**src/rtl/prog_loader_if.sv**
```systemverilog
// prog_loader_if: host link, imem write port, core control and dmem read bundle for prog_loader
interface prog_loader_if;
  logic rx_valid, rx_ready, tx_valid, tx_ready;
  logic [7:0] rx_data, tx_data;
  logic imem_we;
  logic [7:0] imem_addr;
  logic [9:0] imem_wdata;
  logic core_start, core_halt;
  logic [7:0] dmem_addr, dmem_rdata;
  logic busy, timeout;
  logic [15:0] cycle_count;
  modport master(
    input rx_valid, rx_data, core_halt, dmem_rdata, tx_ready,
    output rx_ready, imem_we, imem_addr, imem_wdata, core_start, dmem_addr,
    tx_valid, tx_data, busy, timeout, cycle_count
  );
  modport slave(
    output rx_valid, rx_data, core_halt, dmem_rdata, tx_ready,
    input rx_ready, imem_we, imem_addr, imem_wdata, core_start, dmem_addr,
    tx_valid, tx_data, busy, timeout, cycle_count
  );
endinterface

```
**src/rtl/prog_loader.sv**
```systemverilog
// prog_loader: loads a byte-streamed program into imem, runs the core, dumps dmem and cycle count
module prog_loader #(
  parameter int START_LEN = 2,
  parameter int DUMP_LEN = 16,
  parameter logic [15:0] TIMEOUT = 16'hFFFF
) (
  input logic CLK,
  input logic RST_N,
  prog_loader_if.master bus
);
  typedef enum logic [2:0] {IDLE, HI, LO, START, RUN, DUMP, TRAILER} state_t;
  localparam logic [7:0] DUMP_LAST = 8'(DUMP_LEN - 1);
  localparam logic [3:0] START_LAST = 4'(START_LEN - 1);
  state_t state;
  logic [7:0] lastIdx, wordIdx;
  logic [1:0] hiBits;
  logic [3:0] startCnt;
  logic trailerLo;
  logic rxFire;
  logic [15:0] countNext;
  assign rxFire = bus.rx_valid && bus.rx_ready;
  assign countNext = bus.cycle_count + 16'd1;
  always_ff @(posedge CLK or negedge RST_N) begin
    if (!RST_N) begin
      state <= IDLE;
      lastIdx <= '0;
      wordIdx <= '0;
      hiBits <= '0;
      startCnt <= '0;
      trailerLo <= 1'b0;
      bus.rx_ready <= 1'b1;
      bus.imem_we <= 1'b0;
      bus.imem_addr <= '0;
      bus.imem_wdata <= '0;
      bus.core_start <= 1'b0;
      bus.dmem_addr <= '0;
      bus.tx_valid <= 1'b0;
      bus.tx_data <= '0;
      bus.busy <= 1'b0;
      bus.timeout <= 1'b0;
      bus.cycle_count <= '0;
    end else begin
      bus.imem_we <= 1'b0;
      case (state)
        IDLE: if (rxFire) begin
          // length 0 means 256 words, which the 8-bit wrap of L-1 gives for free
          lastIdx <= bus.rx_data - 8'd1;
          wordIdx <= '0;
          bus.timeout <= 1'b0;
          bus.cycle_count <= '0;
          bus.busy <= 1'b1;
          state <= HI;
        end
        HI: if (rxFire) begin
          hiBits <= bus.rx_data[1:0];
          state <= LO;
        end
        LO: if (rxFire) begin
          bus.imem_we <= 1'b1;
          bus.imem_addr <= wordIdx;
          bus.imem_wdata <= {hiBits, bus.rx_data};
          wordIdx <= wordIdx + 8'd1;
          if (wordIdx == lastIdx) begin
            state <= START;
            bus.rx_ready <= 1'b0;
            bus.core_start <= 1'b1;
            startCnt <= START_LAST;
          end else state <= HI;
        end
        START: if (startCnt == '0) begin
          bus.core_start <= 1'b0;
          state <= RUN;
        end else startCnt <= startCnt - 4'd1;
        RUN: if (bus.core_halt) begin
          state <= DUMP;
          bus.dmem_addr <= '0;
        end else begin
          bus.cycle_count <= countNext;
          if (countNext == TIMEOUT) begin
            bus.timeout <= 1'b1;
            state <= DUMP;
            bus.dmem_addr <= '0;
          end
        end
        DUMP: if (!bus.tx_valid) begin
          bus.tx_data <= bus.dmem_rdata;
          bus.tx_valid <= 1'b1;
        end else if (bus.tx_ready) begin
          if (bus.dmem_addr == DUMP_LAST) begin
            state <= TRAILER;
            bus.tx_data <= bus.cycle_count[15:8];
            trailerLo <= 1'b0;
          end else begin
            bus.tx_valid <= 1'b0;
            bus.dmem_addr <= bus.dmem_addr + 8'd1;
          end
        end
        TRAILER: if (bus.tx_ready) begin
          if (trailerLo) begin
            bus.tx_valid <= 1'b0;
            bus.busy <= 1'b0;
            bus.rx_ready <= 1'b1;
            state <= IDLE;
          end else begin
            bus.tx_data <= bus.cycle_count[7:0];
            trailerLo <= 1'b1;
          end
        end
        default: state <= IDLE;
      endcase
    end
  end
endmodule

```
**src/flat_wrapper.sv**
```systemverilog
// flat-port wrapper written by rule: the top's interface ports become plain ports
module prog_loader_flat 
#(
  parameter int START_LEN = 2,
  parameter int DUMP_LEN = 16,
  parameter logic [15:0] TIMEOUT = 16'hFFFF
)
  (CLK, RST_N, bus_rx_valid, bus_rx_data, bus_core_halt, bus_dmem_rdata, bus_tx_ready, bus_rx_ready, bus_imem_we, bus_imem_addr, bus_imem_wdata, bus_core_start, bus_dmem_addr, bus_tx_valid, bus_tx_data, bus_busy, bus_timeout, bus_cycle_count);
  prog_loader_if bus_i ();
  input logic CLK;
  input logic RST_N;
  input wire logic [$bits(bus_i.rx_valid)-1:0] bus_rx_valid;
  input wire logic [$bits(bus_i.rx_data)-1:0] bus_rx_data;
  input wire logic [$bits(bus_i.core_halt)-1:0] bus_core_halt;
  input wire logic [$bits(bus_i.dmem_rdata)-1:0] bus_dmem_rdata;
  input wire logic [$bits(bus_i.tx_ready)-1:0] bus_tx_ready;
  output wire logic [$bits(bus_i.rx_ready)-1:0] bus_rx_ready;
  output wire logic [$bits(bus_i.imem_we)-1:0] bus_imem_we;
  output wire logic [$bits(bus_i.imem_addr)-1:0] bus_imem_addr;
  output wire logic [$bits(bus_i.imem_wdata)-1:0] bus_imem_wdata;
  output wire logic [$bits(bus_i.core_start)-1:0] bus_core_start;
  output wire logic [$bits(bus_i.dmem_addr)-1:0] bus_dmem_addr;
  output wire logic [$bits(bus_i.tx_valid)-1:0] bus_tx_valid;
  output wire logic [$bits(bus_i.tx_data)-1:0] bus_tx_data;
  output wire logic [$bits(bus_i.busy)-1:0] bus_busy;
  output wire logic [$bits(bus_i.timeout)-1:0] bus_timeout;
  output wire logic [$bits(bus_i.cycle_count)-1:0] bus_cycle_count;
  assign bus_i.rx_valid = bus_rx_valid;
  assign bus_i.rx_data = bus_rx_data;
  assign bus_i.core_halt = bus_core_halt;
  assign bus_i.dmem_rdata = bus_dmem_rdata;
  assign bus_i.tx_ready = bus_tx_ready;
  assign bus_rx_ready = bus_i.rx_ready;
  assign bus_imem_we = bus_i.imem_we;
  assign bus_imem_addr = bus_i.imem_addr;
  assign bus_imem_wdata = bus_i.imem_wdata;
  assign bus_core_start = bus_i.core_start;
  assign bus_dmem_addr = bus_i.dmem_addr;
  assign bus_tx_valid = bus_i.tx_valid;
  assign bus_tx_data = bus_i.tx_data;
  assign bus_busy = bus_i.busy;
  assign bus_timeout = bus_i.timeout;
  assign bus_cycle_count = bus_i.cycle_count;
  prog_loader #(.START_LEN(START_LEN), .DUMP_LEN(DUMP_LEN), .TIMEOUT(TIMEOUT)) u_core (.CLK(CLK), .RST_N(RST_N), .bus(bus_i));
endmodule
```
**config.mk**
```make
export PLATFORM = ihp-sg13g2
export DESIGN_NAME = prog_loader_flat
export DESIGN_NICKNAME = d
export VERILOG_FILES = /design/src/rtl/prog_loader_if.sv /design/src/rtl/prog_loader.sv /design/src/flat_wrapper.sv
export SDC_FILE = /design/constraint.sdc
export NUM_CORES = 1
export LEC_CHECK = 0
export BUFFER_PORTS_ARGS = -buffer_cell sg13g2_buf_2
export CAP_MARGIN = 10
export CORE_ASPECT_RATIO = 0.5
export CORE_UTILIZATION = 61
export CTS_CLUSTER_DIAMETER = 40
export CTS_CLUSTER_SIZE = 4
export DETAILED_ROUTE_END_ITERATION = 10
export GPL_ROUTABILITY_DRIVEN = 0
export HOLD_SLACK_MARGIN = 0.03
export MAX_ROUTING_LAYER = Metal4
export PLACE_DENSITY_LB_ADDON = 0.1
export SLEW_MARGIN = 20
export SYNTH_ARGS = -nofsm -noshare
export SYNTH_HDL_FRONTEND = slang
export SYNTH_SLANG_ARGS = --single-unit
```
**constraint.sdc**
```tcl
create_clock -name CLK -period 3.77 [get_ports CLK]
set_input_delay 0.1885 -clock CLK [delete_from_list [all_inputs] [get_ports CLK]]
set_output_delay 0.1885 -clock CLK [all_outputs]
set_load 0.02 [all_outputs]
```
-- Word-level counts from Yosys, hierarchy flattened
Index checks and enable logic that the tools add are counted.
- eq/ne operators: 27
- reduce and logical (&&, ||, !) cells: 25
- add/sub/neg operators: 5
- multiplexer cells: 63
- operators by type and width (cell ; number):
    8-bit 2-to-1 mux ; 12
    8-bit one-hot mux with 2 select lines ; 3
    3-bit 2-to-1 mux ; 11
    16-bit 2-to-1 mux ; 2
    16-bit one-hot mux with 2 select lines ; 1
    1-bit 2-to-1 mux ; 22
    3-bit one-hot mux with 7 select lines ; 1
    5-bit AND reduction ; 4
    2-bit by 1-bit != test with 1-bit output, second input constant ; 9
    16-bit by 1-bit adder with 16-bit output, second input constant ; 1
    8-bit by 1-bit adder with 8-bit output, second input constant ; 2
    16-bit == test, second input constant ; 1
    4-bit AND reduction ; 4
    2-bit nonzero test ; 7
    4-bit 2-to-1 mux ; 3
    2-bit != test, second input constant ; 6
    1-bit one-hot mux with 2 select lines ; 6
    10-bit AND reduction ; 1
    3-bit == test, second input constant ; 3
    3-bit AND reduction ; 3
    8-bit by 4-bit == test with 1-bit output, second input constant ; 1
    8-bit == test ; 1
    4-bit one-hot mux with 2 select lines ; 1
    8-bit by 1-bit subtractor with 8-bit output, second input constant ; 1
    10 further kinds ; 14
- register bits after elaboration: 82
- output and inout bits: 56
- word-level logic and storage cells: 137
- input port bits: 21

-- Depth between registers and ports, before layout
Gate-level depths: netlist of run 1.
- depth after elaboration: 5
- mapped depth: 9
- depth with buffers taken out: 6

-- Least setup slack after synthesis of run 1
Ideal clock, no wire load.
- path kind: register to register
- start point: register u_core.bus.cycle_count[1] (netlist name)
- end point: register u_core.bus.dmem_addr[7] (netlist name)
- stages on the path, launching flop included: 10
- required time: 3.653 ns
- buffers on the path: 3
- data arrival time: 1.309 ns
- setup time: 0.117 ns
- slack: 2.344 ns
- cell sequence: dfrbpq_1 -> buf_8 -> and4_1 -> buf_8 -> nand4_1 -> o21ai_1 -> a21o_1 -> buf_8 -> and2_2 -> a21o_1
- cells in the longest elaborated chain, start to end: 4
- RTL lines (element ; line ; source):
    16-bit by 1-bit adder with 16-bit output ; prog_loader.sv:22 ; assign countNext = bus.cycle_count + 16'd1;
    16-bit == test ; prog_loader.sv:79 ; if (countNext == TIMEOUT) begin
    3-bit by 2-bit != test with 1-bit output (no line) ; n/a ;
    5-bit AND reduction (no line) ; n/a ;
No other way between the ends.
A chain may end at the register's enable or synchronous reset.

-- Worst setup path after layout of run 1
- start point: register u_core.bus.cycle_count[2] (netlist name)
- end point: register u_core.bus.dmem_addr[7] (netlist name)
- cells in the longest elaborated chain, start to end: 4
- RTL lines (element ; line):
    16-bit by 1-bit adder with 16-bit output ; prog_loader.sv:22
    16-bit == test ; prog_loader.sv:79
    3-bit by 2-bit != test with 1-bit output (no line) ; n/a
    5-bit AND reduction (no line) ; n/a
No other way between the ends.

==> flow_summary_export.csv, run 1 <==
group,metric,value,unit
run_status,outcome,"complete, but fails checks",
run_status,violations,"fanout limit",
die,die_h,116,um
timing,tns,0,ns
timing,setup_viol,0,
hold_path,min_path_cells,2,
die,die_area,22900,um2
synthesis,synthesis.nets,492,
worst_setup_path,path_cells,"and4_1 -> buf_1 -> nand4_1 -> o21ai_1 -> a21o_1 -> and2_2 -> a21o_1",
timing,drv_fanout,1,
layout,final_util,73.2,%
timing,slew_violations,0,
die,ioPinCount,77,
grt,metal3_usage,14.4,%
grt,globalRouteTotalUtil,12.6,%
layout,nets,583,
worst_setup_path,r2r_slack,2.09,ns
pwr,p_leak,279,nW
cts,clkLatencyLatePin,0.30,ns
cts,cts_tree,"done",
hold_path,min-delay-start,"bus_rx_data[0]",
worst_setup_path,critPathMostFrequentCell,"a21o_1",
worst_setup_path,cp_top_family,"compound AO/OA/AOI/OAI gates",
layout,area_growth,16.9,%
placement,dp_hpwl,11400,um
pwr,vdd_drop_max,2.92,mV
layout,final_cell_mix,"82 x dfrbpq_1, 76 x buf_2, 47 x nor2_1",
detailed_routing,via_per_inst,6.33,
worst_setup_path,crit_arrival,1.86,ns
worst_setup_path,reg2reg_to,"u_core.bus.dmem_addr[7]",
grt,antenna_found_initial,0,
timing,slew_headroom,77.1,%
worst_setup_path,cp_max_fo,7,
die,tapCellCount,0,
grt,overflow,0,
detailed_routing,wl_per_cell,26.2,um
synthesis,synthesis.area,8040,um2
detailed_routing,route.detailed.drc,0,
detailed_routing,ant_nets,0,
die,coreArea,12800,um2
worst_setup_path,regToRegStartpoint,"u_core.bus.cycle_count[2]",
grt,grtUsagemetal4,0.428,%
cts,cts.sinks,82,
cts,numCtsBuffers,17,
worst_setup_path,slowest_stage,"a21o_1",
flow_run,maxCapViolCount,0,
die,rows,21,
detailed_routing,routed_wl,15000,um
grt,grt_pass1_wl,24300,um
cts,clkSlewWorstSetupHoldPaths,0.03,ns
cts,root_buffer,"buf_8",
worst_setup_path,cpPeakStageDelay,0.26,ns
worst_setup_path,worstSetupPathType,"reg2reg",
cts,cts_max_level,4,
synthesis,yosysSeqAreaShare,50.0,%
detailed_routing,drt_iter0_drc,238,
placement,io_buffer_count,76,
pwr,p_per_area,310,nW/um2
detailed_routing,dr_total_vias,3636,
timing,fmax,0.594,GHz
synthesis,synthCells,471,
hold_path,hold_path_end,"u_core.lastIdx[0]",
synthesis,synth_ff_type,"dfrbpq_1",
worst_setup_path,crit_buf_inv,1,
cts,cts_resized,0,
cts,clockBufferDepth,2,
worst_setup_path,ff2ff_path_depth,7,
timing,skew,0.00524,ns
cts,hold_buffers,0,
synthesis,yosys_warnings,1,
synthesis,postSynthAreaPerCell,17.1,um2
timing,period_minus_slack,1.68,ns
detailed_routing,drtPass1Iterations,4,
synthesis,synth_seq_cells,82,
worst_setup_path,start_kind,"flop",
layout,drive_above_1_share,17.6,%
timing,rsz0062_at_grt,"no",
cts,cts_setup_buffers,0,
hold_path,hold_path.class,"in2reg",
timing,hold_viol_final,0,
worst_setup_path,cp.required,3.95,ns
die,chipWidth,197,um
grt,busiest_layer,"Metal2",
die,start_util,62.6,%
layout,layout_commonest_cell,"dfrbpq_1",
grt,grt_util_metal2,22.5,%
timing,period_share,44.6,%
layout,antennaDiodeCount,0,
synthesis,ys_types,34,
worst_setup_path,path_depth,7,
timing,worst_pin_slew,0.574,ns
grt,grt_max_degree,17,
worst_setup_path,critical_path.endpoint_type,"flop",
grt,grt_pass1_vias,3725,
-- synth_stat cells, types with 12 or more instances --
cell | count | area share, %
inv_1 | 25 | 1.7
o21ai_1 | 34 | 3.8
nor3_1 | 14 | 1.6
buf_1 | 25 | 2.3
dfrbpq_1 | 82 | 50
a21o_1 | 12 | 1.9
nand2_1 | 20 | 1.8
mux2_1 | 37 | 8.4
nor2_1 | 47 | 4.2
a22oi_1 | 13 | 1.8
and2_1 | 20 | 2.3
a21oi_1 | 37 | 4.2
nand3_1 | 18 | 2.0
nand4_1 | 12 | 1.6
xnor2_1 | 14 | 2.5
-- cell families (layout without fill, tap and decap cells) --
family                    after synthesis  in the layout  synth area share, %
buffers and inverters                  61            164                 6.55
and+or+nand+nor                       167            167                 18.4
muxes                                  37             37                 8.35
DFF                                    82             82                 50.0
xor gates and xnor gates               22             22                 3.97
AOI/OAI and AO/OA                     102            102                 12.7
-- power breakdown --
part           total, W  internal (W)  switching (W)
clock network  0.000929      0.000645       0.000284
registers       0.00152       0.00142       0.000104
logic          0.000459      0.000199       0.000260
total           0.00291       0.00226       0.000647
-- flip-flops by register name (all words and copies together) (netlist names) --
signal                  cells
u_core.bus.busy             1
u_core.bus.imem_wdata      10
u_core.bus.core_start       1
u_core.bus.timeout          1
u_core.lastIdx              8
u_core.bus.imem_addr        8
u_core.bus.dmem_addr        8
u_core.bus.cycle_count     16
u_core.bus.tx_data          8
u_core.bus.imem_we          1
u_core.bus.tx_valid         1
u_core.state                3
u_core.startCnt             4
u_core.wordIdx              8
u_core.trailerLo            1
u_core.hiBits               2
u_core.bus.rx_ready         1
-- per-layer routing --
layer	wire length, um	vias to the layer above
Metal2	7720	1666
Metal3	6770	99
Metal5	0	-
Metal4	530	0
Metal1	-	1871
-- worst reg2reg max path: stages (launching register included) --
cell and delay [ns]:
dfrbpq_1 0.25, and4_1 0.21, buf_1 0.15, nand4_1 0.20, o21ai_1 0.24, a21o_1 0.26
and2_2 0.15, a21o_1 0.10
-- area by class of cell --
cell class	instances	area, um2
flip-flops and latches	82	4020
inverters	25	136
clock inverters	14	76.2
clock buffers	17	749
repair buffers	108	922
fillers	577	3440
multi-input cells	328	3500
-- worst max path at each step --
stage / start / end / slack [ns]
final: u_core.bus.cycle_count[2] / u_core.bus.dmem_addr[7] / 2.09
after global routing: u_core.bus.cycle_count[2] / u_core.bus.dmem_addr[2] / 1.99
after CTS: u_core.bus.cycle_count[2] / u_core.bus.dmem_addr[7] / 2.14
after detailed placement: u_core.bus.cycle_count[2] / u_core.bus.dmem_addr[7] / 2.14
after global placement: bus_rx_valid / u_core.bus.cycle_count[15] / 2.15
after floorplan: u_core.bus.cycle_count[1] / u_core.bus.dmem_addr[7] / 2.34
-- through the flow --
step	worst slack [ns]	instances	power [W]	hold WS (ns)	area, um2
floorplan	2.34	471	0.00182	0.249	8040
global placement	2.15	543	0.00197	0.265	8570
detailed placement	2.14	543	0.00198	0.271	8570
CTS	2.14	574	0.00293	0.0724	9400
global route	1.99	574	0.00303	0.0823	9400
finish	2.09	574	0.00291	0.0908	9400
Note: power is estimated with default switching activity, not from simulation.
==> run 2: changes to the inputs <==
Settings changed: CORE_UTILIZATION 61 to 52.
Clock period 3.77 ns to 1.43 ns, I/O delays scaled along.
==> flow_summary_export.csv, run 2 (synthesized netlist as in run 1, its figures left out) <==
group,metric,value,unit
run_status,outcome,"complete, but fails checks",
run_status,violations,"fanout limit",
timing,slew_violations,0,
hold_path,min-delay-start,"bus_rx_valid",
worst_setup_path,cp_top_family,"simple AND/OR/NAND/NOR gates",
grt,grt_pass1_wl,25800,um
worst_setup_path,critical_path.endpoint_type,"flop",
timing,hold_viol_final,0,
detailed_routing,drtPass1Iterations,4,
timing,period_share,94.4,%
layout,largest_reg_flops,16,
layout,area_growth,22.9,%
timing,period_minus_slack,1.35,ns
timing,setup_viol,0,
grt,overflow,0,
layout,nets,628,
pwr,p_leak,362,nW
worst_setup_path,critPathLaunch,"u_core.bus.cycle_count[5]",
detailed_routing,routed_wl,16300,um
worst_setup_path,cp.required,1.59,ns
cts,clkSlewWorstSetupHoldPaths,0.03,ns
timing,fmax,0.741,GHz
die,chipWidth,211,um
layout,reg_top3,"u_core.bus.cycle_count (16), u_core.bus.imem_wdata (10)",
worst_setup_path,cp_max_fo,7,
pwr,design_power_total,0.00777,W
detailed_routing,ant_nets,0,
layout,final_cell_mix,"83 x buf_2, 82 x dfrbpq_1, 57 x buf_1",
cts,root_buffer,"buf_8",
die,ioPinCount,77,
worst_setup_path,crit_arrival,1.51,ns
placement,dp_hpwl,12200,um
layout,drive_above_1_share,18.6,%
layout,fin_cells,619,
detailed_routing,drt_iter0_drc,203,
worst_setup_path,slowest_stage,"dfrbpq_1",
cts,clockBufferDepth,2,
die,tapCellCount,0,
die,die_h,123,um
layout,layout_commonest_cell,"buf_2",
detailed_routing,wl_per_cell,26.3,um
detailed_routing,via_per_inst,6.07,
timing,worst_pin_slew,0.321,ns
cts,cts.sinks,82,
timing,drv_fanout,1,
grt,antenna_found_initial,0,
detailed_routing,route.detailed.drc,0,
cts,cts_max_level,4,
layout,antennaDiodeCount,0,
worst_setup_path,crit_buf_inv,0,
cts,clkLatencyLatePin,0.30,ns
layout,n_fill_cell,710,
die,rows,22,
timing,skew,0.00437,ns
placement,io_buffer_count,76,
worst_setup_path,regToRegStartpoint,"u_core.bus.cycle_count[5]",
die,die_area,25900,um2
grt,grt_max_degree,17,
layout,final_area,9880,um2
flow_run,maxCapViolCount,0,
hold_path,hold_path.class,"in2reg",
detailed_routing,dr_total_vias,3755,
cts,numCtsBuffers,17,
pwr,p_per_area,786,nW/um2
layout,top_register,"u_core.bus.cycle_count",
die,coreArea,14600,um2
worst_setup_path,start_kind,"flop",
grt,grt_pass1_vias,3934,
worst_setup_path,worstSetupPathType,"reg2reg",
placement,dp_cells,576,
die,start_util,55.2,%
cts,cts_tree,"done",
timing,slew_headroom,87.2,%
pwr,vdd_drop_max,13.4,mV
placement,place_area,8860,um2
worst_setup_path,cpPeakStageDelay,0.23,ns
worst_setup_path,path_cells,"and2_2 -> nand4_1 -> or3_1 -> a21o_2 -> a221oi_1 -> a22oi_1",
worst_setup_path,r2r_slack,0.08,ns
grt,globalRouteTotalUtil,11.9,%
[run 2: cell count changes in the layout (fill, tap and decap cells not counted), sizes merged]
cell | previous run | this run
dlygate4sd3 | 0 | 9
buf | 125 | 161
[run 2: timing repair]
item,4_1_cts,5_1_grt
hold buffers,9,0
setup buffers,0,3
gates resized for setup,0,5
endpoints found under the hold margin,17,0
setup endpoints to repair,0,15
[run 2: power by group]
| group | total [W] | switching (W) | internal [W] |
|---|---|---|---|
| Sequential | 0.00399 | 0.000256 | 0.00373 |
| Clock | 0.00249 | 0.000786 | 0.00170 |
| Combinational | 0.00129 | 0.000724 | 0.000570 |
| Total | 0.00777 | 0.00177 | 0.00601 |
[run 2: area by class of cell]
type                       count  area (um2)  area share [%]
sequential                    82        4020            40.7
multi-input combinational    328        3510            35.5
timing repair buffer         153        1390            14.1
clock buffer                  17         749            7.58
inverter                      25         136            1.38
clock inverter                14        76.2           0.771
[run 2: path summary, 6_finish.rpt]
| kind | endpoint | depth (start not counted) |
|---|---|---|
| setup / recovery | u_core.bus.dmem_addr[2] | 6 |
| hold / removal | u_core.bus.rx_ready | 4 |
| setup reg to reg | u_core.bus.dmem_addr[2] | 6 |
| hold reg to reg | u_core.startCnt[3] | 2 |
| max in group asynchronous | u_core.bus.imem_addr[1] | 4 |
| min in group asynchronous | u_core.bus.imem_wdata[4] | 2 |
[run 2: worst min-delay path: stages]
cell and delay, ns:
buf_2 0.07, nand3_1 0.04, a21oi_1 0.06, a21o_1 0.08
[run 2: metal layers]
layer / wire length (um) / vias to the layer above / GRT usage (%)
Metal4: 274 / 0 / 0
Metal2: 8710 / 1715 / 21.0
Metal3: 7300 / 61 / 14.0
Metal5: 0 / - / -
Metal1: - / 1979 / -
[run 2: stage by stage]
step	TNS (ns)	utilization (%)	worst slack [ns]	hold WS (ns)
after floorplan	0	-	0.00351	0.169
after global placement	0	60.8	0.0717	0.266
after detailed placement	0	60.8	0.0428	0.265
after CTS	0	67.5	0.0210	0.0458
after global routing	-0.00814	67.8	-0.00814	0.0754
final	0	67.8	0.0806	0.0598
==> run 3: changes to the inputs <==
Settings changed: ABC_AREA from default to 1, BUFFER_PORTS_ARGS -buffer_cell sg13g2_buf_2 to default, CORE_UTILIZATION 52 to 56, DONT_BUFFER_PORTS from default to 1.
Clock period 1.43 ns to 1.2 ns, I/O delays scaled along.
==> flow_summary_export.csv, run 3 <==
group,metric,value,unit
layout,area_growth,34.0,%
pwr,p_leak,262,nW
synthesis,ys_types,33,
cts,clockBufferDepth,2,
worst_setup_path,crit_arrival,1.93,ns
timing,rsz0062_at_grt,"yes",
synthesis,synthCells,490,
timing,setup_ws,-0.557,ns
layout,layout_commonest_cell,"buf_1",
timing,slew_headroom,90.2,%
worst_setup_path,worstSetupPathType,"reg2reg",
detailed_routing,routed_wl,17200,um
synthesis,ys_top_cells_by_area,"dfrbpq_1 53%, nand2_1 7.0%, nor2_1 5.7%",
die,chipWidth,199,um
layout,top_register,"u_core.bus.cycle_count",
run_status,violations,"hold timing, fanout limit, setup timing",
timing,period_minus_slack,1.76,ns
detailed_routing,route.detailed.drc,0,
cts,root_buffer,"buf_8",
detailed_routing,dr_total_vias,4060,
layout,drive_above_1_share,22.5,%
grt,grt_pass1_vias,4034,
worst_setup_path,critPathLaunch,"u_core.bus.cycle_count[3]",
placement,dp_cells,600,
die,coreArea,13000,um2
cts,clkSlewWorstSetupHoldPaths,0.03,ns
layout,fin_cells,683,
worst_setup_path,critical_path.endpoint_type,"flop",
pwr,vdd_drop_max,8.39,mV
synthesis,synth.top_cells.by_count,"82 x dfrbpq_1, 73 x nand2_1, 60 x inv_1",
placement,pre_cts_ws,-0.377,ns
worst_setup_path,regToRegStartpoint,"u_core.bus.cycle_count[3]",
detailed_routing,wl_per_cell,25.1,um
die,tapCellCount,0,
worst_setup_path,path_depth,14,
cts,clkLatencyLatePin,0.30,ns
synthesis,synthesis.nets,511,
cts,cts_max_level,4,
die,die_h,117,um
worst_setup_path,cp.required,1.38,ns
synthesis,yosys_warnings,1,
layout,largest_reg_flops,16,
worst_setup_path,slowest_stage,"dfrbpq_2",
worst_setup_path,cpPeakStageDelay,0.20,ns
timing,drv_fanout,1,
timing,setup_viol,26,
layout,nets,691,
run_status,outcome,"complete, but fails checks",
die,ioPinCount,77,
flow_run,maxCapViolCount,0,
grt,grt_max_degree,83,
worst_setup_path,crit_path_end,"u_core.bus.dmem_addr[4]",
worst_setup_path,start_kind,"flop",
layout,reg_top3,"u_core.bus.cycle_count (16), u_core.bus.imem_wdata (10)",
placement,dp_hpwl,11800,um
grt,grt_pass1_wl,26500,um
timing,period_share,146,%
grt,antenna_found_initial,0,
timing,fmax,0.569,GHz
synthesis,postSynthAreaPerCell,15.4,um2
worst_setup_path,r2r_slack,-0.56,ns
synthesis,yosysSeqAreaShare,53.3,%
die,start_util,58.1,%
detailed_routing,drt_iter0_drc,323,
layout,final_cell_mix,"122 x buf_1, 73 x dfrbpq_1, 64 x inv_1",
timing,whs,-0.134,ns
die,rows,21,
synthesis,synthesis.area,7540,um2
worst_setup_path,cp_top_family,"simple AND/OR/NAND/NOR gates",
detailed_routing,drtPass1Iterations,5,
timing,slew_violations,0,
worst_setup_path,path_cells,"nand2_2 -> nor2_2 -> buf_1 -> nand3_1 -> nor3_2 -> nand3_1 -> nor3_2 -> nand3_1 -> nand3_1 -> nand2_2 -> nand2_2 -> buf_8 -> nand2_2 -> nand2_2",
cts,numCtsBuffers,17,
grt,overflow,0,
synthesis,synthDominantCellAreaShare,53.3,%
synthesis,synth_seq_cells,82,
detailed_routing,ant_nets,0,
cts,cts.sinks,82,
layout,antennaDiodeCount,0,
worst_setup_path,crit_buf_inv,2,
hold_path,hold_path.class,"in2async",
timing,hold_viol_final,82,
timing,skew,0.00553,ns
cts,cts_tree,"done",
worst_setup_path,reg2reg_to,"u_core.bus.dmem_addr[4]",
worst_setup_path,critPathMostFrequentCell,"nand2_2",
grt,globalRouteTotalUtil,13.6,%
worst_setup_path,cp_max_fo,8,
synthesis,synth_most_common_cell,"dfrbpq_1",
pwr,design_power_total,0.00680,W
synthesis,synth_area_leader_cell,"dfrbpq_1",
placement,io_buffer_count,0,
detailed_routing,via_per_inst,5.94,
synthesis,synth_ff_type,"dfrbpq_1",
worst_setup_path,ff2ff_path_depth,14,
die,die_area,23300,um2
pwr,p_per_area,673,nW/um2
timing,worst_pin_slew,0.246,ns
==> run 3: cell types whose count changed in the layout (fill, tap and decap cells not counted), sizes merged, moves of 10 or more <==
cell,change
inv,+36
nand2,+60
mux2,-28
a21oi,+10
buf,+20
nor2,+15
nand3,+11
and2,-21
a22oi,-11
==> run 3: power breakdown <==
part | internal [W] | total, W | switching, W
sequential | 0.00364 | 0.00366 | 0.0000216
clock | 0.00204 | 0.00298 | 0.000939
combinational | 0.0000817 | 0.000163 | 0.0000808
total | 0.00576 | 0.00680 | 0.00104
==> run 3: per-layer routing <==
| layer | wire [um] | global-route usage, % | up-vias |
|---|---|---|---|
| Metal5 | 0 | - | - |
| Metal1 | - | - | 2049 |
| Metal4 | 818 | 0.210 | 0 |
| Metal3 | 7170 | 15.0 | 144 |
| Metal2 | 9160 | 25.4 | 1867 |
==> run 3: layout make-up <==
class / count / area [um2]
repair buffers: 177 / 1580
multi-input cells: 331 / 3300
flip-flops and latches: 82 / 4030
inverters: 61 / 359
clock buffers: 18 / 757
clock inverters: 14 / 76.2
fillers: 519 / 2890
==> run 3: cell families (layout without fill, tap and decap cells) <==
group | after synthesis | count (layout) | synth area share (%)
AOI/OAI and AO/OA | 91 | 91 | 11.4
xor gates and xnor gates | 16 | 16 | 3.08
buffers and inverters | 77 | 270 | 6.40
DFF | 82 | 82 | 53.3
muxes | 9 | 9 | 2.17
and+or+nand+nor | 215 | 215 | 23.7
==> run 3: how the worst min path moves through the flow <==
stage,to,from,cells past startpoint
after detailed placement,u_core.lastIdx[0],bus_rx_data[0],1
after global routing,u_core.bus.imem_addr[4],RST_N,0
after global placement,u_core.lastIdx[0],bus_rx_data[0],1
final,u_core.bus.imem_addr[4],RST_N,0
after CTS,u_core.bus.imem_addr[4],RST_N,0
after floorplan,u_core.lastIdx[0],bus_rx_data[0],1
==> run 3: repair_timing <==
action / 4_1_cts / 5_1_grt
gates cloned: 0 / 0
hold buffers: 13 / 1
resized for setup: 28 / 76
setup endpoints to repair: 50 / 52
pin swaps: 18 / 20
endpoints found under the hold margin: 108 / 84
setup buffers: 41 / 16
==> run 3: stage by stage <==
step	utilization (%)	hold WS, ns	TNS, ns	area (um2)
floorplan	-	0.142	-3.43	7640
global placement	64.5	0.150	-5.04	8380
finish	77.8	-0.134	-8.15	10100
CTS	75.5	-0.132	-6.35	9810
detailed placement	64.5	0.149	-6.78	8380
global route	77.8	-0.159	-10.77	10100
